This run uses the ASAP7 PDK with modified .lib files. The gates' delay, capacitance and power values were changed, so the results differ from those of the original ASAP7. The other PDK files (.lef, .gds, wire RC) are unchanged.

## src/rtl/nway_mux_pkg.sv

```systemverilog
// Shared types and helpers for the registered N-way select stage.
package nway_mux_pkg;

  // Occupancy of the stage: nothing held, main register only, main plus skid.
  typedef enum logic [1:0] {
    ST_EMPTY = 2'd0,
    ST_ONE   = 2'd1,
    ST_TWO   = 2'd2
  } stage_state_e;

  // Select width for m inputs; a single input still gets a one-bit select.
  function automatic int sel_width(input int m);
    return (m <= 2) ? 1 : $clog2(m);
  endfunction

endpackage

```

## src/rtl/nway_mux.sv

```systemverilog
// Combinational M:1 N-bit select; out-of-range selects yield zero data and err=1.
module nway_mux
  import nway_mux_pkg::*;
#(
  parameter int N    = 32,
  parameter int M    = 4,
  parameter int SELW = sel_width(M)
) (
  input  logic [M*N-1:0] in_data,
  input  logic [SELW-1:0] in_sel,
  output logic [N-1:0]    sel_data,
  output logic            sel_err
);

  logic [N-1:0] lane [M];

  // Unpack the flat input bus into one slice per input.
  for (genvar gi = 0; gi < M; gi++) begin : g_lane
    assign lane[gi] = in_data[gi*N +: N];
  end

  // Pick the addressed lane; no match means the select is out of range.
  always_comb begin
    sel_data = '0;
    sel_err  = 1'b1;
    for (int k = 0; k < M; k++) begin
      if (in_sel == SELW'(k)) begin
        sel_data = lane[k];
        sel_err  = 1'b0;
      end
    end
  end

endmodule

```

## src/rtl/nway_mux_stage.sv

```systemverilog
// Registered M:1 select behind a valid/ready handshake with a two-entry skid buffer.
module nway_mux_stage
  import nway_mux_pkg::*;
#(
  parameter int N    = 32,
  parameter int M    = 4,
  parameter int SELW = sel_width(M)
) (
  input  logic            clk,
  input  logic            rst_n,
  input  logic [M*N-1:0]  in_data,
  input  logic [SELW-1:0] in_sel,
  input  logic            in_valid,
  output logic            in_ready,
  input  logic            flush,
  output logic [N-1:0]    out_data,
  output logic            out_err,
  output logic            out_valid,
  input  logic            out_ready
);

  stage_state_e state_q, state_d;
  logic [N-1:0] main_data_q, main_data_d;
  logic         main_err_q, main_err_d;
  logic [N-1:0] skid_data_q, skid_data_d;
  logic         skid_err_q, skid_err_d;
  logic         in_ready_q, in_ready_d;

  logic [N-1:0] sel_data;
  logic         sel_err;
  logic         accept;
  logic         issue;

  nway_mux #(
    .N    (N),
    .M    (M),
    .SELW (SELW)
  ) u_mux (
    .in_data  (in_data),
    .in_sel   (in_sel),
    .sel_data (sel_data),
    .sel_err  (sel_err)
  );

  // in_ready comes straight from a flop so it never sees out_ready combinationally.
  assign accept    = in_valid & in_ready_q;
  assign issue     = (state_q != ST_EMPTY) & out_ready;
  assign in_ready  = in_ready_q;
  assign out_valid = (state_q != ST_EMPTY);
  assign out_data  = main_data_q;
  assign out_err   = main_err_q;

  // Next-state and register-load decisions for the occupancy FSM.
  always_comb begin
    state_d     = state_q;
    main_data_d = main_data_q;
    main_err_d  = main_err_q;
    skid_data_d = skid_data_q;
    skid_err_d  = skid_err_q;

    unique case (state_q)
      ST_EMPTY: begin
        if (accept) begin
          state_d     = ST_ONE;
          main_data_d = sel_data;
          main_err_d  = sel_err;
        end
      end
      ST_ONE: begin
        if (accept && issue) begin
          main_data_d = sel_data;
          main_err_d  = sel_err;
        end else if (accept) begin
          state_d     = ST_TWO;
          skid_data_d = sel_data;
          skid_err_d  = sel_err;
        end else if (issue) begin
          state_d = ST_EMPTY;
        end
      end
      ST_TWO: begin
        // in_ready is low here, so only the drain path exists.
        if (issue) begin
          state_d     = ST_ONE;
          main_data_d = skid_data_q;
          main_err_d  = skid_err_q;
        end
      end
      default: begin
        state_d = ST_EMPTY;
      end
    endcase

    // Squash wins over everything: drop held beats and any beat accepted now,
    // leaving the last output value visible but invalid.
    if (flush) begin
      state_d     = ST_EMPTY;
      main_data_d = main_data_q;
      main_err_d  = main_err_q;
      skid_data_d = skid_data_q;
      skid_err_d  = skid_err_q;
    end

    in_ready_d = (state_d != ST_TWO);
  end

  // State, data registers and the ready flop; reset empties the stage at once.
  always_ff @(posedge clk or negedge rst_n) begin
    if (!rst_n) begin
      state_q     <= ST_EMPTY;
      main_data_q <= '0;
      main_err_q  <= 1'b0;
      skid_data_q <= '0;
      skid_err_q  <= 1'b0;
      in_ready_q  <= 1'b1;
    end else begin
      state_q     <= state_d;
      main_data_q <= main_data_d;
      main_err_q  <= main_err_d;
      skid_data_q <= skid_data_d;
      skid_err_q  <= skid_err_d;
      in_ready_q  <= in_ready_d;
    end
  end

endmodule

```

## config.mk

```make
export PLATFORM = asap7
export DESIGN_NAME = nway_mux_stage
export DESIGN_NICKNAME = d
export VERILOG_FILES = /design/src/rtl/nway_mux_pkg.sv /design/src/rtl/nway_mux.sv /design/src/rtl/nway_mux_stage.sv
export SDC_FILE = /design/constraint.sdc
export NUM_CORES = 1
export LEC_CHECK = 0
export BC_NLDM_LIB_FILES = /design/modified/asap7sc7p5t_AO_RVT_FF_nldm_211120.lib /design/modified/asap7sc7p5t_INVBUF_RVT_FF_nldm_220122.lib /design/modified/asap7sc7p5t_OA_RVT_FF_nldm_211120.lib /design/modified/asap7sc7p5t_SIMPLE_RVT_FF_nldm_211120.lib /design/modified/asap7sc7p5t_SEQ_RVT_FF_nldm_220123.lib
export BUFFER_PORTS_ARGS = -buffer_cell BUFx2_ASAP7_75t_R
export CELL_PAD_IN_SITES_DETAIL_PLACEMENT = 1
export CELL_PAD_IN_SITES_GLOBAL_PLACEMENT = 1
export CORE_UTILIZATION = 41
export CORNER = BC
export CTS_CLUSTER_DIAMETER = 40
export CTS_CLUSTER_SIZE = 40
export DETAILED_ROUTE_END_ITERATION = 12
export MAX_ROUTING_LAYER = M5
export PLACE_DENSITY = 0.9
export SYNTH_ARGS = -nofsm -noshare
export SYNTH_HDL_FRONTEND = slang
export SYNTH_HIERARCHICAL = 1
export SYNTH_MINIMUM_KEEP_SIZE = 0
export SYNTH_SLANG_ARGS = --single-unit
```

## constraint.sdc

```tcl
# times in ps, capacitances in fF
create_clock -name clk -period 280 [get_ports clk]
set_clock_uncertainty 20 [all_clocks]
set_input_delay 28 -clock clk [delete_from_list [all_inputs] [get_ports clk]]
set_output_delay 28 -clock clk [all_outputs]
set_load 0.5 [all_outputs]
```

## asap7_excerpts/config.mk

```make
# Excerpt of asap7/config.mk
# The design's config.mk overrides what is set with ?=.
export DONT_USE_CELLS          = *x1p*_ASAP7* *xp*_ASAP7*
export DONT_USE_CELLS          += SDF* ICG*
export IO_PLACER_H             ?= M4
export IO_PLACER_V             ?= M5
export MIN_ROUTING_LAYER       ?= M2
export MIN_CLK_ROUTING_LAYER   ?= M4
export MAX_ROUTING_LAYER       ?= M7
```

## asap7_excerpts/tech.lef

```lef
# Excerpt of asap7/lef/asap7_tech_1x_201209.lef
LAYER M1
  TYPE ROUTING ;
  DIRECTION VERTICAL ;
  PITCH 0.036 ;
  WIDTH 0.018 ;
END M1
LAYER M2
  TYPE ROUTING ;
  DIRECTION HORIZONTAL ;
  WIDTH 0.018 ;
  PITCH 0.045 0.036 ;
END M2
LAYER M3
  TYPE ROUTING ;
  DIRECTION VERTICAL ;
  PITCH 0.036 ;
  WIDTH 0.018 ;
END M3
LAYER M4
  TYPE ROUTING ;
  DIRECTION HORIZONTAL ;
  PITCH 0.048 ;
  WIDTH 0.024 ;
END M4
LAYER M5
  TYPE ROUTING ;
  DIRECTION VERTICAL ;
  PITCH 0.048 ;
  WIDTH 0.024 ;
END M5
LAYER M6
  TYPE ROUTING ;
  DIRECTION HORIZONTAL ;
  PITCH 0.064 ;
  WIDTH 0.032 ;
END M6
LAYER M7
  TYPE ROUTING ;
  DIRECTION VERTICAL ;
  PITCH 0.064 ;
  WIDTH 0.032 ;
  TYPE ROUTING ;
  DIRECTION VERTICAL ;
END M7
# Excerpt of asap7/lef/asap7sc7p5t_28_R_1x_220121a.lef
SITE asap7sc7p5t
  CLASS CORE ;
  SIZE 0.054 BY 0.270 ;
END asap7sc7p5t
```

## asap7_excerpts/setRC.tcl

```tcl
# Excerpt of asap7/setRC.tcl
# kohm/um and fF/um, for estimates until the routed wires are extracted.
set_layer_rc -layer M2 -resistance 4.62311E-02 -capacitance 1.84542E-01
set_layer_rc -layer M3 -resistance 3.63251E-02 -capacitance 1.53955E-01
set_layer_rc -layer M4 -resistance 2.03083E-02 -capacitance 1.89434E-01
set_layer_rc -layer M5 -resistance 1.93005E-02 -capacitance 1.71593E-01
set_layer_rc -layer M6 -resistance 1.18619E-02 -capacitance 1.76146E-01
set_layer_rc -layer M7 -resistance 1.25311E-02 -capacitance 1.47030E-01
set_wire_rc -signal -resistance 3.23151E-02 -capacitance 1.73323E-01
set_wire_rc -clock -resistance 5.13971E-02 -capacitance 1.44549E-01
```

## asap7_excerpts/modified/cells.lib

```liberty
/* modified .lib (not the original values) */
/* Excerpt of the modified library that the flow read. Cells: for some kinds of gate, the type with
   the most total area after synthesis (run 1). It also covers part of the worst setup path after
   layout (run 1). Some of that path's arcs have their delay table, with only the index points near
   the path's slews and loads. Of an arc's conditions, only those that set its delay on the path are
   kept. The other tables are samples, cut to their first index points. Units and nominal
   conditions, the same in each file, are given once. Everything else is left out. */
/* /design/modified/asap7sc7p5t_AO_RVT_FF_nldm_211120.lib (modified) */
library (asap7sc7p5t_AO_RVT_FF_nldm_211120) {
  delay_model : table_lookup;
  capacitive_load_unit (1,ff);
  leakage_power_unit : "1pW";
  time_unit : "1ps";
  voltage_unit : "1V";
  nom_voltage : 0.77;
  lu_table_template (delay_template_7x7_x1) {
    variable_1 : input_net_transition;
    variable_2 : total_output_net_capacitance;
  }
  cell (AO21x1_ASAP7_75t_R) {
    area : 0.08748;
    leakage_power () {
      value : 108.26;
    }
    pin (Y) {
      direction : output;
      function : "(A1 * A2) + (B)";
    }
    pin (A1) {
      direction : input;
      capacitance : 0.551807;
      rise_capacitance : 0.551807;
      fall_capacitance : 0.544321;
    }
    pin (A2) {
      direction : input;
      capacitance : 0.564414;
      rise_capacitance : 0.564414;
      fall_capacitance : 0.564261;
    }
    pin (B) {
      direction : input;
      capacitance : 0.564672;
      rise_capacitance : 0.557868;
      fall_capacitance : 0.564672;
    }
  }
  cell (AO31x2_ASAP7_75t_R) {
    area : 0.23328;
    pin (Y) {
      direction : output;
      function : "(A1 * A2 * A3) + (B)";
      timing () {
        related_pin : "A3";
        timing_sense : positive_unate;
        timing_type : combinational;
        cell_rise (delay_template_7x7_x1) {
          index_1 ("10, 20");
          index_2 ("11.52, 23.04, 46.08, 92.16");
          values ( \
            "35.2871, 52.4937, 86.616, 154.712", \
            "36.6769, 53.881, 88.0022, 156.101" \
          );
        }
      }
    }
    pin (A1) {
      direction : input;
      capacitance : 1.10058;
      rise_capacitance : 1.08601;
      fall_capacitance : 1.10058;
    }
    pin (A2) {
      direction : input;
      capacitance : 1.03033;
      rise_capacitance : 1.03033;
      fall_capacitance : 1.02887;
    }
    pin (A3) {
      direction : input;
      capacitance : 1.02136;
      rise_capacitance : 1.02136;
      fall_capacitance : 1.01997;
    }
    pin (B) {
      direction : input;
      capacitance : 0.886414;
      rise_capacitance : 0.886414;
      fall_capacitance : 0.885808;
    }
  }
}
/* /design/modified/asap7sc7p5t_INVBUF_RVT_FF_nldm_220122.lib (modified) */
library (asap7sc7p5t_INVBUF_RVT_FF_nldm_211120) {
  lu_table_template (delay_template_7x7_x1) {
    variable_1 : input_net_transition;
    variable_2 : total_output_net_capacitance;
  }
  cell (BUFx2_ASAP7_75t_R) {
    area : 0.0729;
    leakage_power () {
      value : 166.129;
    }
    pin (Y) {
      direction : output;
      function : "A";
      timing () {
        related_pin : "A";
        timing_sense : positive_unate;
        timing_type : combinational;
        cell_rise (delay_template_7x7_x1) {
          index_1 ("5, 10, 20");
          index_2 ("1.44, 2.88, 5.76");
          values ( \
            "14.5013, 17.1148, 21.749", \
            "16.2437, 18.8505, 23.4876", \
            "19.3317, 21.9222, 26.5475" \
          );
        }
      }
    }
    pin (A) {
      direction : input;
      capacitance : 0.646287;
      rise_capacitance : 0.646287;
      fall_capacitance : 0.645911;
    }
  }
  cell (INVx1_ASAP7_75t_R) {
    area : 0.04374;
    leakage_power () {
      value : 40.4441;
    }
    pin (Y) {
      direction : output;
      function : "!A";
    }
    pin (A) {
      direction : input;
      capacitance : 0.717902;
      rise_capacitance : 0.717862;
      fall_capacitance : 0.717902;
    }
  }
  cell (INVx2_ASAP7_75t_R) {
    area : 0.05832;
    pin (Y) {
      direction : output;
      function : "!A";
      timing () {
        related_pin : "A";
        timing_sense : negative_unate;
        timing_type : combinational;
        cell_rise (delay_template_7x7_x1) {
          index_1 ("40, 80, 160");
          index_2 ("11.52, 23.04, 46.08");
          values ( \
            "28.5228, 42.9624, 71.3877", \
            "38.4061, 55.8773, 84.5544", \
            "52.0612, 75.5027, 110.43" \
          );
        }
      }
    }
    pin (A) {
      direction : input;
      capacitance : 1.38647;
      rise_capacitance : 1.38546;
      fall_capacitance : 1.38647;
    }
  }
}
/* /design/modified/asap7sc7p5t_OA_RVT_FF_nldm_211120.lib (modified) */
library (asap7sc7p5t_OA_RVT_FF_nldm_211120) {
  lu_table_template (delay_template_7x7_x1) {
    variable_1 : input_net_transition;
    variable_2 : total_output_net_capacitance;
  }
  power_lut_template (power_template_7x7_x1) {
    variable_1 : input_transition_time;
    variable_2 : total_output_net_capacitance;
  }
  cell (OA211x2_ASAP7_75t_R) {
    area : 0.11664;
    leakage_power () {
      value : 207.654;
    }
    pin (Y) {
      direction : output;
      function : "(A1 * B * C) + (A2 * B * C)";
      internal_power () {
        related_pin : "C";
        when : "(!A1 * A2 * B)";
        rise_power (power_template_7x7_x1) {
          index_1 ("5, 10, 20");
          index_2 ("1.44, 2.88");
          values ( \
            "0.266058, 0.273013", \
            "0.263591, 0.270311", \
            "0.260528, 0.266206" \
          );
        }
      }
    }
    pin (A1) {
      direction : input;
      capacitance : 0.562813;
      rise_capacitance : 0.558105;
      fall_capacitance : 0.562813;
    }
    pin (A2) {
      direction : input;
      capacitance : 0.593236;
      rise_capacitance : 0.59287;
      fall_capacitance : 0.593236;
    }
    pin (B) {
      direction : input;
      capacitance : 0.454498;
      rise_capacitance : 0.454498;
      fall_capacitance : 0.447503;
    }
    pin (C) {
      direction : input;
      capacitance : 0.465151;
      rise_capacitance : 0.465151;
      fall_capacitance : 0.456708;
    }
  }
  cell (OA22x2_ASAP7_75t_R) {
    area : 0.1458;
    pin (Y) {
      direction : output;
      function : "(A1 * B1) + (A1 * B2) + (A2 * B1) + (A2 * B2)";
      timing () {
        related_pin : "A1";
        timing_sense : positive_unate;
        timing_type : combinational;
        when : "(!A2 * B1 * !B2)";
        cell_rise (delay_template_7x7_x1) {
          index_1 ("80, 160, 320");
          index_2 ("1.44, 2.88");
          values ( \
            "33.8687, 36.7383", \
            "42.0531, 45.1342", \
            "52.3692, 55.8383" \
          );
        }
      }
    }
    pin (A1) {
      direction : input;
      capacitance : 0.635247;
      rise_capacitance : 0.627296;
      fall_capacitance : 0.635247;
    }
    pin (A2) {
      direction : input;
      capacitance : 0.675575;
      rise_capacitance : 0.67526;
      fall_capacitance : 0.675575;
    }
    pin (B1) {
      direction : input;
      capacitance : 0.585731;
      rise_capacitance : 0.585731;
      fall_capacitance : 0.585372;
    }
    pin (B2) {
      direction : input;
      capacitance : 0.642934;
      rise_capacitance : 0.642934;
      fall_capacitance : 0.636086;
    }
  }
}
/* /design/modified/asap7sc7p5t_SIMPLE_RVT_FF_nldm_211120.lib (modified) */
library (asap7sc7p5t_SIMPLE_RVT_FF_nldm_250407) {
  lu_table_template (delay_template_7x7) {
    variable_1 : input_net_transition;
    variable_2 : total_output_net_capacitance;
  }
  power_lut_template (power_template_7x7) {
    variable_1 : input_transition_time;
    variable_2 : total_output_net_capacitance;
  }
  cell (AND3x1_ASAP7_75t_R) {
    area : 0.08748;
    cell_leakage_power : 99.9476;
    leakage_power () {
      value : 99.9476;
    }
    pin (Y) {
      direction : output;
      function : "(A * B * C)";
      timing () {
        related_pin : "A";
        timing_sense : positive_unate;
        timing_type : combinational;
        cell_rise (delay_template_7x7) {
          index_1 ("5, 10, 20");
          index_2 ("0.72, 1.44, 2.88");
          values ( \
            "10.5827, 12.3027, 15.2396", \
            "11.4264, 13.1368, 16.0692", \
            "13.0988, 14.8181, 17.7597" \
          );
        }
      }
    }
    pin (A) {
      direction : input;
      capacitance : 0.56839;
      rise_capacitance : 0.567607;
      fall_capacitance : 0.56839;
    }
    pin (B) {
      direction : input;
      capacitance : 0.532829;
      rise_capacitance : 0.532829;
      fall_capacitance : 0.52311;
    }
    pin (C) {
      direction : input;
      capacitance : 0.561513;
      rise_capacitance : 0.561513;
      fall_capacitance : 0.551126;
    }
  }
  cell (NAND2x1_ASAP7_75t_R) {
    area : 0.08748;
    cell_leakage_power : 155.539;
    leakage_power () {
      value : 155.539;
    }
    pin (Y) {
      direction : output;
      function : "(!A) + (!B)";
      timing () {
        related_pin : "A";
        timing_sense : negative_unate;
        timing_type : combinational;
        cell_rise (delay_template_7x7) {
          index_1 ("5, 10");
          index_2 ("0.72, 1.44, 2.88");
          values ( \
            "6.66925, 8.39119, 11.7384", \
            "8.07882, 9.81105, 13.181" \
          );
        }
      }
      internal_power () {
        related_pin : "B";
        rise_power (power_template_7x7) {
          index_1 ("5, 10, 20");
          index_2 ("0.72, 1.44");
          values ( \
            "0.372948, 0.407753", \
            "0.340151, 0.370348", \
            "0.328556, 0.346621" \
          );
        }
      }
    }
    pin (A) {
      direction : input;
      capacitance : 0.852394;
      rise_capacitance : 0.852394;
      fall_capacitance : 0.825795;
    }
    pin (B) {
      direction : input;
      capacitance : 0.853634;
      rise_capacitance : 0.852363;
      fall_capacitance : 0.853634;
    }
  }
  cell (NOR2x1_ASAP7_75t_R) {
    area : 0.08748;
    cell_leakage_power : 91.7458;
    leakage_power () {
      value : 91.7458;
    }
    pin (Y) {
      direction : output;
      function : "(!A * !B)";
      timing () {
        related_pin : "A";
        timing_sense : negative_unate;
        timing_type : combinational;
        cell_rise (delay_template_7x7) {
          index_1 ("5, 10, 20");
          index_2 ("0.72, 1.44");
          values ( \
            "4.8051, 6.14292", \
            "5.6682, 7.04872", \
            "6.78015, 8.42611" \
          );
        }
      }
    }
    pin (A) {
      direction : input;
      capacitance : 1.14391;
      rise_capacitance : 1.10539;
      fall_capacitance : 1.14391;
    }
    pin (B) {
      direction : input;
      capacitance : 1.1594;
      rise_capacitance : 1.1594;
      fall_capacitance : 1.15734;
    }
  }
  cell (OR3x2_ASAP7_75t_R) {
    area : 0.10206;
    cell_leakage_power : 221.361;
    leakage_power () {
      value : 221.361;
    }
    pin (Y) {
      direction : output;
      function : "(A) + (B) + (C)";
    }
    pin (A) {
      direction : input;
      capacitance : 0.59566;
      rise_capacitance : 0.59566;
      fall_capacitance : 0.594718;
    }
    pin (B) {
      direction : input;
      capacitance : 0.557952;
      rise_capacitance : 0.547176;
      fall_capacitance : 0.557952;
    }
    pin (C) {
      direction : input;
      capacitance : 0.585501;
      rise_capacitance : 0.573635;
      fall_capacitance : 0.585501;
    }
  }
  cell (OR4x1_ASAP7_75t_R) {
    area : 0.10206;
    pin (Y) {
      direction : output;
      function : "(A) + (B) + (C) + (D)";
      timing () {
        related_pin : "A";
        timing_sense : positive_unate;
        timing_type : combinational;
        cell_rise (delay_template_7x7) {
          index_1 ("20, 40, 80");
          index_2 ("0.72, 1.44");
          values ( \
            "14.7052, 17.0193", \
            "17.3652, 19.6785", \
            "20.3263, 22.7498" \
          );
        }
      }
    }
    pin (A) {
      direction : input;
      capacitance : 0.597806;
      rise_capacitance : 0.597806;
      fall_capacitance : 0.596396;
    }
    pin (B) {
      direction : input;
      capacitance : 0.558417;
      rise_capacitance : 0.547951;
      fall_capacitance : 0.558417;
    }
    pin (C) {
      direction : input;
      capacitance : 0.557224;
      rise_capacitance : 0.545696;
      fall_capacitance : 0.557224;
    }
    pin (D) {
      direction : input;
      capacitance : 0.573703;
      rise_capacitance : 0.56117;
      fall_capacitance : 0.573703;
    }
  }
  cell (TIEHIx1_ASAP7_75t_R) {
    area : 0.04374;
    cell_leakage_power : 1.03782;
    leakage_power () {
      value : 1.03782;
    }
    pin (H) {
      direction : output;
      function : "1";
    }
  }
}
/* /design/modified/asap7sc7p5t_SEQ_RVT_FF_nldm_220123.lib (modified) */
library (asap7sc7p5t_SEQ_RVT_FF_nldm_220123) {
  lu_table_template (delay_template_7x7) {
    variable_1 : input_net_transition;
    variable_2 : total_output_net_capacitance;
  }
  power_lut_template (passive_power_template_7x1) {
    variable_1 : input_transition_time;
  }
  cell (DFFASRHQNx1_ASAP7_75t_R) {
    area : 0.37908;
    leakage_power () {
      value : 348.928;
    }
    pin (QN) {
      direction : output;
      function : "IQN";
      timing () {
        related_pin : "CLK";
        timing_sense : non_unate;
        timing_type : rising_edge;
        cell_fall (delay_template_7x7) {
          index_1 ("5, 10, 20");
          index_2 ("2.88, 5.76");
          values ( \
            "56.1079, 67.6679", \
            "57.9534, 69.5099", \
            "61.3189, 72.876" \
          );
        }
      }
    }
    pin (CLK) {
      direction : input;
      capacitance : 0.382396;
      rise_capacitance : 0.382396;
      fall_capacitance : 0.382248;
      internal_power () {
        when : "(!D * !RESETN * !SETN * !QN)";
        rise_power (passive_power_template_7x1) {
          index_1 ("5, 10, 20");
          values ( \
            "0.40809, 0.402185, 0.396466" \
          );
        }
      }
    }
    pin (D) {
      direction : input;
      capacitance : 0.473806;
      rise_capacitance : 0.473806;
      fall_capacitance : 0.471588;
    }
    pin (RESETN) {
      direction : input;
      capacitance : 0.610211;
      rise_capacitance : 0.610211;
      fall_capacitance : 0.60823;
    }
    pin (SETN) {
      direction : input;
      capacitance : 0.88499;
      rise_capacitance : 0.883204;
      fall_capacitance : 0.88499;
    }
    ff (IQN,IQNN) {
      clear : "!SETN";
      clocked_on : "CLK";
      next_state : "!D";
      preset : "!RESETN";
    }
  }
}
```

The following results are with the modified .lib, not the original.
# Use of the excerpt's cells after synthesis (run 1)
[synth_cell_usage] lib_cell="DFFASRHQNx1" count=69 area_um2=26.157
[synth_cell_usage] lib_cell="NAND2x1" count=99 area_um2=8.661
[synth_cell_usage] lib_cell="OA211x2" count=65 area_um2=7.582
[synth_cell_usage] lib_cell="INVx1" count=136 area_um2=5.949
[synth_cell_usage] lib_cell="AO21x1" count=66 area_um2=5.774
[synth_cell_usage] lib_cell="OA22x2" count=33 area_um2=4.811
[synth_cell_usage] lib_cell="NOR2x1" count=42 area_um2=3.674
[synth_cell_usage] lib_cell="AND3x1" count=34 area_um2=2.974
[synth_cell_usage] lib_cell="BUFx2" count=27 area_um2=1.968
[synth_cell_usage] lib_cell="AO31x2" count=1 area_um2=0.233
[synth_cell_usage] lib_cell="OR3x2" count=2 area_um2=0.204
[synth_cell_usage] lib_cell="OR4x1" count=2 area_um2=0.204
[synth_cell_usage] lib_cell="INVx2" count=1 area_um2=0.058
[synth_cell_usage] lib_cell="TIEHIx1" count=1 area_um2=0.044
[synth_cell_usage] lib_cell="other types (13)" count=56 area_um2=7.232
[synth_cell_usage] lib_cell="total" count=634 area_um2=75.524

# Worst setup path after layout (run 1), arc by arc
# With extracted wires. A load is pins plus wire; the timer also models wire resistance, so a delay can differ from the table's value at that load.
[layout_launch] path_kind="register to register" launch_clock_arrival_ps=52.6
[layout_path_arcs] lib_cell="DFFASRHQNx1" arc="CLK to QN" edge_in_out="rise to fall" input_wire_delay_ps=0.0 input_transition_ps=17.1 fanout=5 load_cap_fF=5.34 cell_delay_ps=69.9
[layout_path_arcs] lib_cell="INVx2" arc="A to Y" edge_in_out="fall to rise" input_wire_delay_ps=0.6 input_transition_ps=48.3 fanout=19 load_cap_fF=13.33 cell_delay_ps=32.1
[layout_path_arcs] lib_cell="OR4x1" arc="A to Y" edge_in_out="rise to rise" input_wire_delay_ps=0.7 input_transition_ps=47.4 fanout=1 load_cap_fF=1.06 cell_delay_ps=19.0
[layout_path_arcs] lib_cell="AO31x2" arc="A3 to Y" edge_in_out="rise to rise" input_wire_delay_ps=0.1 input_transition_ps=10.5 fanout=33 load_cap_fF=28.87 cell_delay_ps=58.9
[layout_path_arcs] lib_cell="OA22x2" arc="A1 to Y" edge_in_out="rise to rise" input_wire_delay_ps=5.9 input_transition_ps=108.2 fanout=1 load_cap_fF=0.74 cell_delay_ps=35.3
[layout_capture] arrival_ps=275.2 required_ps=296.9 setup_slack_ps=21.8

The following results are with the modified .lib, not the original.
==> Implementation_results.wiki, run 1 <==
{| class="wikitable"
! Metric !! Value
|-
| PortBufs || roughly 170
|-
| Sum of negative setup slack || 0 ps
|-
| Total wirelength of the detailed-routed design || about 2200 um
|-
| Kind of end point of the critical path || flip-flop
|-
| Kind of start point of the critical path || flip-flop
|-
| WL/cell || around 2.1 um
|-
| Floorplan die width || around 16 um
|-
| Total of flip-flops plus latches after synthesis || 69
|-
| M4 GRT Util || 0.0309
|-
| Share of the clock period used by the worst path || 0.922
|-
| GR Layer Usage M2 || 0.244
|-
| Number of remaining DRC errors || 0
|-
| Final #Nets || between 1,000 and 1,500
|-
| Antenna Nets Post-Route || 0
|-
| Drt pass-1 iters || 4
|-
| Global-route wire length before repair || about 3500 um
|-
| Bufs on Longest Clock Path || 2
|-
| Total I/O pin count || 170
|-
| Clock sink count || between 60 and 70
|-
| Total design power || 1.54 mW
|-
| Pwr per Cell Area || 15,300 nW/um^2
|-
| Proportion of netlist area held by the largest area contributor || 0.346
|-
| Placed cell count || roughly 940
|-
| Count of routing violations after the opening detailed-route iteration || 149
|-
| RSZ-0062 raised after global routing || false
|-
| Clock tree from TritonCTS || done
|-
| Final slew viol count || 0
|-
| Most used standard cell by instance count after synthesis || INVx1
|-
| Post-synthesis sequential area ratio || 0.346
|-
| Peak VDD IR || approximately 3.8 mV
|-
| CP Data Required Time || 297 ps
|-
| Most used flip-flop cell after synthesis || DFFASRHQNx1
|-
| Post-placement setup slack || between 20 and 30 ps
|-
| Global router's overall resource usage || 0.145
|-
| Global routing M3 resource utilization || 0.231
|-
| CTS HTree Levels || 3
|-
| Count of cell types in the netlist || 27
|-
| Synthesized cell area || between 70 and 80 sq um
|-
| Standard-cell row count || 49
|-
| Final weighted congestion in routability-driven placement || 0.577
|-
| Yosys warnings || 33
|-
| Initial cell density of the core || 0.423
|-
| Setup ws final || around 22 ps
|-
| FFs w/ async S/R, synth || 1.00
|-
| Filler cells || between 1,000 and 1,500
|-
| CTS root buffer || BUFx4
|-
| Die Area || around 240 sq um
|-
| Number of inserted diodes || 0
|-
| Source-to-sink clock delay at the later pin of the worst-skew pair || between 50 and 60 ps
|-
| Hold WC Path Type || input port to async pin
|-
| Most used routing layer || M2
|-
| Total congestion overflow || 0
|-
| Number of buffers inserted during clock tree synthesis || 9
|-
| Routed via count divided by cell count || 6.41
|-
| DPL Wire Length || approximately 1500 um
|-
| Setup fix buffers added after clock tree synthesis || 0
|-
| Via count of the first global-routing pass || about 7,000
|-
| Leakage Power || 97.4 nW
|-
| Mean instance size in the synthesized netlist || around 0.12 sq um
|-
| Pin count of the biggest net entering global routing || 38
|-
| Max Cap Violations || 0
|-
| Headroom to the max-slew limit || 0.557
|-
| Crit path arrival time || between 200 and 300 ps
|-
| Synth-to-layout area growth || 33.3%
|-
| Post-layout instance count excluding filler cells || approximately 1,100
|-
| Number of failing hold endpoints at the final stage || 0
|-
| Clk slew on worst S/H paths || 17 ps
|-
| Outcome || finished clean
|-
| Fraction of final layout cells with drive strength greater than 1 || 0.456
|-
| Post-layout minimum cycle time || approximately 260 ps
|-
| Biggest fanout along the worst timing path || 33
|-
| Final setup violating endpoints || 0
|-
| Critical path class || flip-flop to flip-flop
|-
| Core Area || around 180 sq um
|-
| Cell taking the most area after synthesis || DFFASRHQNx1
|-
| Overall die height || around 16 um
|-
| Slew at the pin with the worst max-slew slack || roughly 140 ps
|-
| Synthesized instance count || approximately 630
|-
| Via count || 6,793
|-
| Top cells by count, synth || INVx1, NAND2x1, DFFASRHQNx1
|-
| Achievable Freq || around 3.9 GHz
|-
| Dominant cells by area after synthesis || DFFASRHQNx1, NAND2x1, OA211x2, INVx1, AO21x1
|}
==> cell type report <==
cell class | instances | area, sq um | area share
multi-input combinational | 377 | 38.7 | 0.384
sequential | 69 | 26.2 | 0.260
timing repair buffer | 293 | 22.1 | 0.220
inverter | 137 | 6.01 | 0.0597
tie | 70 | 3.06 | 0.0304
tap | 98 | 2.86 | 0.0284
clock buffer | 14 | 1.62 | 0.0161
clock inverter | 2 | 0.146 | 0.00145
==> through the flow <==
step	hold WS, ps	util	area, sq um
finish	3.87	0.564	101
global route	1.73	0.564	101
CTS	2.10	0.564	101
detailed placement	19.2	0.510	91.1
global placement	19.0	0.510	91.1
floorplan	-23.0	-	78.5
==> flip-flops by register name, summed over array words and instances (netlist names) <==
| register | cells |
|---|---|
| out_data | 32 |
| skid_data_q | 32 |
| state_q | 2 |
| in_ready | 1 |
| out_err | 1 |
| skid_err_q | 1 |
==> placed cells by master, fill, tap and decap left out, drive strengths merged, types with 2 or more instances in the layout <==
master	Yosys	final
NAND2	100	100
BUF	49	307
DFFASRHQN	69	69
OA21	2	2
OA211	65	65
OA22	33	33
OR4	2	2
NOR2	66	66
AND3	34	34
OR3	3	3
INV	137	139
AO21	66	66
TIEHI	1	69
==> repair_timing <==
action | in CTS | in global routing
endpoints found under the setup margin | 0 | 0
resized for setup | 0 | 0
hold buffers | 107 | 0
hold endpoints to repair | 67 | 0
==> kinds of logic (layout without fill, tap and decap cells) <==
family	Yosys count	in the layout	synth area share
compound gates	168	168	0.248
other cells	2	70	0.00116
flops	69	69	0.346
simple gates	209	209	0.264
buf+inv	186	446	0.141
==> worst max-delay path, cell delays in order, from the launching register on <==
cell and delay [ps]:
DFFASRHQNx1 70, INVx2 32, OR4x1 19, AO31x2 59, OA22x2 35
==> where the power goes <==
| group | switching [mW] | internal (mW) | leakage (nW) |
|---|---|---|---|
| clock network | 0.121 | 0.156 | 2.53 |
| logic | 0.227 | 0.364 | 79.6 |
| registers | 0.0814 | 0.592 | 15.2 |
==> worst paths after layout <==
path                           startpoint               to  slack (ps)  cells past startpoint
max in group asynchronous           rst_n  skid_data_q[25]         186                      5
min in group clk                out_ready       state_q[1]           4                      5
min                                 rst_n         in_ready           4                      5
max                            state_q[1]     out_data[17]          22                      4
max reg2reg                    state_q[1]     out_data[17]          22                      4
min reg2reg                skid_data_q[2]   skid_data_q[2]          38                      2
==> metal layers <==
layer | wire length (um) | share of wire
M5 | 107 | 0.048
M3 | 1090 | 0.49
M2 | 816 | 0.37
M6 | 0 | 0
M4 | 202 | 0.091
M7 | 0 | 0
No activity file was read; power rests on OpenSTA's default activity.
==> inputs of run 2 (changes only) <==
--- a/config.mk
+++ b/config.mk
@@ -6,7 +6,7 @@
 export NUM_CORES = 1
 export LEC_CHECK = 0
 export BC_NLDM_LIB_FILES = /design/modified/asap7sc7p5t_AO_RVT_FF_nldm_211120.lib /design/modified/asap7sc7p5t_INVBUF_RVT_FF_nldm_220122.lib /design/modified/asap7sc7p5t_OA_RVT_FF_nldm_211120.lib /design/modified/asap7sc7p5t_SIMPLE_RVT_FF_nldm_211120.lib /design/modified/asap7sc7p5t_SEQ_RVT_FF_nldm_220123.lib
-export BUFFER_PORTS_ARGS = -buffer_cell BUFx2_ASAP7_75t_R
+export BUFFER_PORTS_ARGS = -buffer_cell BUFx4_ASAP7_75t_R
 export CELL_PAD_IN_SITES_DETAIL_PLACEMENT = 1
 export CELL_PAD_IN_SITES_GLOBAL_PLACEMENT = 1
 export CORE_UTILIZATION = 41
The following results are with the modified .lib, not the original.
==> run 2 against run 1 <==
Setup slack improved by 14 ps. Clock power shrank 5%. Core utilization increased by 0.20 points. Maximum frequency increased by 5.7%. Combinational power grew 3%. Flip-flop and latch count is the same. Critical path depth did not move. Power is 0.26% higher. Critical path type unchanged. Critical endpoint is now out_data[15]. Largest power group unchanged. Highest routed layer unchanged.
==> Implementation_results.wiki, run 2 (synthesis results as in run 1) <==
{| class="wikitable"
! Metric !! Value
|-
| Outcome || finished clean
|-
| Global router's overall resource usage || 0.131 (-0.0140)
|-
| Most frequent cells in the layout || BUFx4, INVx1, NAND2x1
|-
| Hold Path Cell Cnt || 5
|-
| Final slew viol count || 0 (unchanged)
|-
| Global-route wire length before repair || 3140 um (-9.2%)
|-
| Via count of the first global-routing pass || 6,186 (-9.3%)
|-
| R2r setup slk || 36 ps (+14 ps)
|-
| Overall die height || 15.6 um (unchanged)
|-
| Slew at the pin with the worst max-slew slack || 217 ps (+74.8 ps)
|-
| Global routing M3 resource utilization || 0.201 (-0.0295)
|-
| Number of buffers inserted during clock tree synthesis || 9 (unchanged)
|-
| Achievable Freq || 4.09 GHz (+5.7%)
|-
| DPL Wire Length || 1430 um (-2.0%)
|-
| Leakage Power || 103 nW (+5.7%)
|-
| Post-layout minimum cycle time || 244 ps (-14.0 ps)
|-
| Total M4 wirelength after detailed routing || 191 um (-5.4%)
|-
| Filler cells || 1,415 (-3.0%)
|-
| PortBufs || 169 (unchanged)
|-
| Hold worst-path end || skid_data_q[24]
|-
| Setup ws final || 35.7 ps (+14.0 ps)
|-
| Final setup violating endpoints || 0 (unchanged)
|-
| Antenna Nets Post-Route || 0 (unchanged)
|-
| Core Area || 179 sq um (unchanged)
|-
| Sum of routed wire segments on M2 || 754 um (-7.6%)
|-
| Worst reg2reg endpoint || out_data[15]
|-
| Pin count of the biggest net entering global routing || 69 (+82%)
|-
| Post-placement setup slack || 44.0 ps (+14.5 ps)
|-
| Pwr per Cell Area || 15,300 nW/um^2 (-0.10%)
|-
| WL/cell || 2.00 um (-4.4%)
|-
| Number of remaining DRC errors || 0 (unchanged)
|-
| RSZ-0062 raised after global routing || false
|-
| Peak VDD IR || 3.52 mV (-8.0%)
|-
| Final #Nets || 1,035 (-5.2%)
|-
| Launching point of the worst reg2reg path || state_q[0]
|-
| Kind of start point of the critical path || flip-flop
|-
| Bufs on Longest Clock Path || 2 (unchanged)
|-
| Die Area || 242 sq um (unchanged)
|-
| Count of routing violations after the opening detailed-route iteration || 114 (-23%)
|-
| Fraction of final layout cells with drive strength greater than 1 || 0.421 (-0.0349)
|-
| Most used routing layer || M2
|-
| Hold Startpoint || in_data[120]
|-
| Crit path arrival time || 261 ps (-14 ps)
|-
| Clock sink count || 69 (unchanged)
|-
| Worst reg2reg path depth || 4 (unchanged)
|-
| Floorplan die width || 15.6 um (unchanged)
|-
| Standard-cell row count || 49 (unchanged)
|-
| CTS root buffer || BUFx4
|-
| Sequential cell area || 26.2 sq um (unchanged)
|-
| Critical path class || flip-flop to flip-flop
|-
| Hold WC Path Type || input port to flip-flop
|-
| Max Cap Violations || 0 (unchanged)
|-
| Share of the clock period used by the worst path || 0.872 (-0.0499)
|-
| Initial cell density of the core || 0.423 (unchanged)
|-
| Sum of negative setup slack || 0 ps (unchanged)
|-
| Total cell area at the placement stage || 95.7 sq um (+5.0%)
|-
| Final weighted congestion in routability-driven placement || 0.585 (+1.2%)
|-
| Clk slew on worst S/H paths || 16 ps (about the same)
|-
| Number of inserted diodes || 0 (unchanged)
|-
| CP Data Required Time || 297 ps (about the same)
|-
| Multi-input gate area in the final layout || 38.7 sq um (unchanged)
|-
| Source-to-sink clock delay at the later pin of the worst-skew pair || 53 ps (about the same)
|-
| Via count || 6,382 (-6.1%)
|-
| Clock tree from TritonCTS || done
|-
| M4 GRT Util || 0.0323 (+0.00145)
|-
| Total I/O pin count || 170 (unchanged)
|-
| Post-cts repair resize count || 0 (unchanged)
|-
| Biggest fanout along the worst timing path || 33 (unchanged)
|-
| Number of failing hold endpoints at the final stage || 0 (unchanged)
|-
| CTS HTree Levels || 3 (unchanged)
|-
| Headroom to the max-slew limit || 0.323 (-0.234)
|-
| Drt pass-1 iters || 4 (unchanged)
|-
| Routed via count divided by cell count || 6.37 (-0.61%)
|-
| Detail Route M3 WL || 964 um (-11%)
|-
| Total wirelength of the detailed-routed design || 2000 um (-9.7%)
|-
| Commonest non-fill, non-tap cell in the layout || BUFx4
|-
| Total congestion overflow || 0 (unchanged)
|-
| Synth-to-layout area growth || 33.7%
|-
| Final cell area excluding filler cells || 101 sq um (+0.36%)
|-
| GR Layer Usage M2 || 0.224 (-0.0203)
|-
| Kind of end point of the critical path || flip-flop
|}
## run 2: cell count changes in the layout (fill, tap and decap cells not counted)
cell / change
BUFx6f: -4
INVx3: -1
BUFx2: -223
BUFx4f: -2
BUFx4: +169
BUFx3: +3
## run 2: how the worst max path moves through the flow
stage	slack [ps]	endpoint	cells past startpoint	from
global placement	50	out_data[14]	4	state_q[1]
global route	31	out_data[17]	4	state_q[0]
detailed placement	44	out_data[5]	4	state_q[0]
finish	36	out_data[15]	4	state_q[0]
CTS	40	out_data[5]	4	state_q[0]
floorplan	60	out_data[29]	6	state_q[1]
## run 2: what timing repair did
action,4_1_cts,5_1_grt
hold buffers,40,11
endpoints found under the setup margin,0,0
setup buffers,0,0
endpoints found under the hold margin,91,8
## run 2: final cells by class
cell class,count,share of cell area
Clock buffer,14,0.0153
Clock inverter,1,0.000722
Inverter,137,0.0595
Multi-Input combinational cell,377,0.383
Sequential cell,69,0.259
Tap cell,98,0.0283
Tie cell,70,0.0303
Timing Repair Buffer,236,0.224
## run 2: metrics by stage
stage	power, mW	hold slack [ps]	util	std cells
6_report	1.54	2.05	0.566	1002
5_1_grt	1.59	0.0132	0.566	1002
4_1_cts	1.55	0.0360	0.561	991
3_5_place_dp	1.27	21.8	0.536	936
3_3_place_gp	1.26	21.4	0.536	936
2_1_floorplan	1.08	-23.0	-	702
## run 2: power by group
| part | total [mW] | leakage [nW] | switching [mW] | internal (mW) |
|---|---|---|---|---|
| clock | 0.262 | 2.34 | 0.115 | 0.146 |
| sequential | 0.672 | 15.2 | 0.0787 | 0.593 |
| combinational | 0.611 | 85.4 | 0.213 | 0.398 |
| total | 1.54 | 103 | 0.407 | 1.14 |
## run 2: per-layer routing
metal  share of wire  up-vias
M4             0.095      102
M2              0.38     3423
M5             0.045        0
M7                 0        -
M6                 0        0
M3              0.48      364
M1                 -     2493
## run 2: worst max-delay path: stages (launching register included)
cell and delay [ps]:
DFFASRHQNx1 66, INVx1 17, OR3x2 21, AO31x2 56, OA22x2 36
==> inputs of run 3 (changes only) <==
--- a/config.mk
+++ b/config.mk
@@ -5,17 +5,18 @@
 export SDC_FILE = /design/constraint.sdc
 export NUM_CORES = 1
 export LEC_CHECK = 0
+export ABC_AREA = 1
 export BC_NLDM_LIB_FILES = /design/modified/asap7sc7p5t_AO_RVT_FF_nldm_211120.lib /design/modified/asap7sc7p5t_INVBUF_RVT_FF_nldm_220122.lib /design/modified/asap7sc7p5t_OA_RVT_FF_nldm_211120.lib /design/modified/asap7sc7p5t_SIMPLE_RVT_FF_nldm_211120.lib /design/modified/asap7sc7p5t_SEQ_RVT_FF_nldm_220123.lib
 export BUFFER_PORTS_ARGS = -buffer_cell BUFx4_ASAP7_75t_R
 export CELL_PAD_IN_SITES_DETAIL_PLACEMENT = 1
 export CELL_PAD_IN_SITES_GLOBAL_PLACEMENT = 1
-export CORE_UTILIZATION = 41
+export CORE_UTILIZATION = 44
 export CORNER = BC
 export CTS_CLUSTER_DIAMETER = 40
 export CTS_CLUSTER_SIZE = 40
 export DETAILED_ROUTE_END_ITERATION = 12
 export MAX_ROUTING_LAYER = M5
-export PLACE_DENSITY = 0.9
+export PLACE_DENSITY = 0.91
 export SYNTH_ARGS = -nofsm -noshare
 export SYNTH_HDL_FRONTEND = slang
 export SYNTH_HIERARCHICAL = 1
The following results are with the modified .lib, not the original.
==> run 3 against run 2 <==
Cell count is 22% higher. Core utilization increased by 2.3 points. Synthesized cell count grew 23%. Combinational power up 72%. Largest cell class unchanged. Critical endpoint is now out_data[21]. Worst hold slack hardly changed. Register-to-register slack better by 10 ps. Critical path depth up 2. Highest routed layer unchanged. Sequential share of layout area fell by 5.3 points. First-iteration DRC count increased by 20%.
==> Implementation_results.wiki, run 3 <==
{| class="wikitable"
! Metric !! Value
|-
| Source-to-sink clock delay at the later pin of the worst-skew pair || 54 ps (about the same)
|-
| Total M4 wirelength after detailed routing || 252 um (+32%)
|-
| R2r setup slk || 46 ps (+10 ps)
|-
| Fraction of final layout cells with drive strength greater than 1 || 0.434 (+0.0124)
|-
| PortBufs || 169 (unchanged)
|-
| Sequential cell area || 26.2 sq um (unchanged)
|-
| Most used standard cell by instance count after synthesis || NOR2x1
|-
| Via count || 7,593 (+19%)
|-
| Drt pass-1 iters || 3 (-1)
|-
| Via count of the first global-routing pass || 7,908 (+28%)
|-
| Post-CTS Hold Fix Bufs || 115 (+190%)
|-
| Number of buffers inserted during clock tree synthesis || 9 (unchanged)
|-
| WL/cell || 2.11 um (+5.9%)
|-
| Most used flip-flop cell after synthesis || DFFASRHQNx1
|-
| Total I/O pin count || 170 (unchanged)
|-
| Total wirelength of the detailed-routed design || 2580 um (+29%)
|-
| Final #Nets || 1,244 (+20%)
|-
| Count of cell types in the netlist || 24 (-11%)
|-
| Count of routing violations after the opening detailed-route iteration || 137 (+20%)
|-
| Floorplan die width || 16.9 um (+8.3%)
|-
| Pin count of the biggest net entering global routing || 69 (unchanged)
|-
| Die Area || 285 sq um (+17%)
|-
| Total congestion overflow || 0 (unchanged)
|-
| DPL Wire Length || 1770 um (+24%)
|-
| Post-layout minimum cycle time || 234 ps (-10.2 ps)
|-
| Antenna Nets Post-Route || 0 (unchanged)
|-
| Worst reg2reg endpoint || out_data[21]
|-
| Outcome || finished clean
|-
| Synthesized instance count || 779 (+23%)
|-
| Achievable Freq || 4.27 GHz (+4.4%)
|-
| Headroom to the max-slew limit || 0.249 (-0.0737)
|-
| Post-synthesis sequential area ratio || 0.269 (-0.0776)
|-
| Total of flip-flops plus latches after synthesis || 69 (unchanged)
|-
| Number of failing hold endpoints at the final stage || 0 (unchanged)
|-
| Yosys warnings || 33 (unchanged)
|-
| FFs w/ async S/R, synth || 1.00 (unchanged)
|-
| Biggest fanout along the worst timing path || 34 (+3.0%)
|-
| Synthesized cell area || 97.3 sq um (+29%)
|-
| Sum of negative setup slack || 0 ps (unchanged)
|-
| Cell taking the most area after synthesis || DFFASRHQNx1
|-
| Hold Startpoint || in_data[37]
|-
| Top cells by count, synth || NOR2x1, AND3x1, INVx1
|-
| Peak VDD IR || 4.78 mV (+36%)
|-
| Global router's overall resource usage || 0.148 (+0.0168)
|-
| Mean instance size in the synthesized netlist || 0.125 sq um (+4.9%)
|-
| Launching point of the worst reg2reg path || state_q[0]
|-
| Initial cell density of the core || 0.451 (+0.0283)
|-
| Number of inserted diodes || 0 (unchanged)
|-
| Dominant cells by area after synthesis || DFFASRHQNx1, NOR2x1, NOR2x2, AND3x1, NOR3x1
|-
| Number of remaining DRC errors || 0 (unchanged)
|-
| Hold_ws || 2.02 ps (-0.0293 ps)
|-
| Setup fix buffers added after clock tree synthesis || 0 (unchanged)
|-
| Multi-input gate area in the final layout || 60.2 sq um (+56%)
|-
| Clock sink count || 69 (unchanged)
|-
| Final slew viol count || 0 (unchanged)
|-
| Synth-to-layout area growth || 30.5%
|-
| Worst reg2reg path depth || 6 (+2)
|-
| Clock tree from TritonCTS || done
|-
| Post-cts repair resize count || 0 (unchanged)
|-
| Kind of start point of the critical path || flip-flop
|-
| Most frequent cells in the layout || NOR2x1, BUFx4, AND3x1
|-
| Hold Path Cell Cnt || 7 (+2)
|-
| Pwr per Cell Area || 16,100 nW/um^2 (+5.5%)
|-
| Share of the clock period used by the worst path || 0.836 (-0.0366)
|-
| Routed via count divided by cell count || 6.23 (-2.2%)
|-
| Global-route wire length before repair || 4100 um (+30%)
|-
| Crit path arrival time || 252 ps (-9 ps)
|-
| Commonest non-fill, non-tap cell in the layout || NOR2x1
|-
| Hold WC Path Type || input port to flip-flop
|-
| Final weighted congestion in routability-driven placement || 0.594 (+1.6%)
|-
| Standard-cell row count || 54 (+10%)
|-
| Hold worst-path end || skid_data_q[5]
|-
| Kind of end point of the critical path || flip-flop
|-
| CP Data Required Time || 298 ps (about the same)
|-
| RSZ-0062 raised after global routing || false
|-
| Final setup violating endpoints || 0 (unchanged)
|-
| Detail Route M3 WL || 1360 um (+41%)
|-
| CTS root buffer || BUFx4
|-
| Overall die height || 16.9 um (+8.3%)
|-
| Filler cells || 1,643 (+16%)
|-
| Sum of routed wire segments on M2 || 874 um (+16%)
|-
| Critical path class || flip-flop to flip-flop
|-
| Clk slew on worst S/H paths || 17 ps (about the same)
|-
| Proportion of netlist area held by the largest area contributor || 0.269 (-0.0776)
|-
| CTS HTree Levels || 3 (unchanged)
|-
| Bufs on Longest Clock Path || 2 (unchanged)
|-
| Leakage Power || 142 nW (+38%)
|-
| Core Area || 216 sq um (+21%)
|-
| Slew at the pin with the worst max-slew slack || 240 ps (+23.6 ps)
|-
| Max Cap Violations || 0 (unchanged)
|}
run 3: cell count changes in the layout (fill, tap and decap cells not counted), moves of 5 or more:
cell / before / now
OA22x2: 33 / 0
NOR2x2: 24 / 94
AND2x2: 1 / 32
BUFx6f: 5 / 10
BUFx2: 52 / 115
AO21x1: 66 / 0
NAND2x1: 99 / 2
NOR3x1: 1 / 66
NAND2x2: 1 / 32
INVx1: 136 / 110
OA211x2: 65 / 0
NOR2x1: 42 / 179
AND3x1: 34 / 130
run 3: worst max path at each step:
stage	from	end	slack, ps	depth (start not counted)
6_report	state_q[0]	out_data[21]	46	6
5_1_grt	state_q[1]	out_data[28]	43	8
3_3_place_gp	state_q[1]	out_data[31]	60	8
4_1_cts	state_q[1]	out_data[28]	50	8
2_1_floorplan	state_q[0]	skid_data_q[10]	75	5
3_5_place_dp	state_q[1]	out_data[28]	56	8
run 3: power by group:
part           internal, mW  leakage [nW]  total [mW]  switching (mW)
Clock                 0.137          2.16       0.251           0.115
Sequential            0.663          15.3       0.752          0.0888
Combinational         0.538           124        1.05           0.508
run 3: kinds of logic (layout without fill, tap and decap cells):
group / after synthesis / after routing / synth area share
XOR/XNOR: 1 / 1 / 0.00180
AO/OA/AOI/OAI: 2 / 2 / 0.00240
buffers and inverters: 166 / 430 / 0.111
other: 2 / 70 / 0.000899
flip-flops: 69 / 69 / 0.269
AND/OR/NAND/NOR: 538 / 538 / 0.613
adder cells (fa/ha/maj): 1 / 1 / 0.00135
run 3: final cells by class:
class                           instances  area share
Sequential cell                        69       0.206
Tie cell                               70      0.0241
Multi-Input combinational cell        542       0.474
Clock buffer                           13      0.0114
Timing Repair Buffer                  305       0.221
Inverter                              112      0.0389
Tap cell                              108      0.0248
run 3: per-stage QoR:
stage	total power [mW]	instances	setup slack (ps)	utilization	instance area, sq um
after floorplan	1.52	847	75.2	-	100
after global placement	1.73	1091	59.5	0.543	117
after detailed placement	1.75	1091	56.3	0.543	117
after CTS	2.05	1219	50.1	0.589	127
after global routing	2.11	1219	43.4	0.589	127
final	2.05	1219	46.0	0.589	127
run 3: worst max-delay path, cell delays in order, from the launching register on:
cell	delay, ps
DFFASRHQNx1	74
INVx3	29
NOR2x2	41
NOR2x1	15
NOR2x1	7
AND3x1	9
NOR2x1	5
run 3: metal layers:
metal,up-vias,share of wire,GRT usage
M7,-,0,-
M6,0,0,-
M2,4121,0.34,0.231
M5,0,0.037,0.0314
M4,99,0.098,0.0345
M1,2956,-,-
M3,417,0.53,0.252
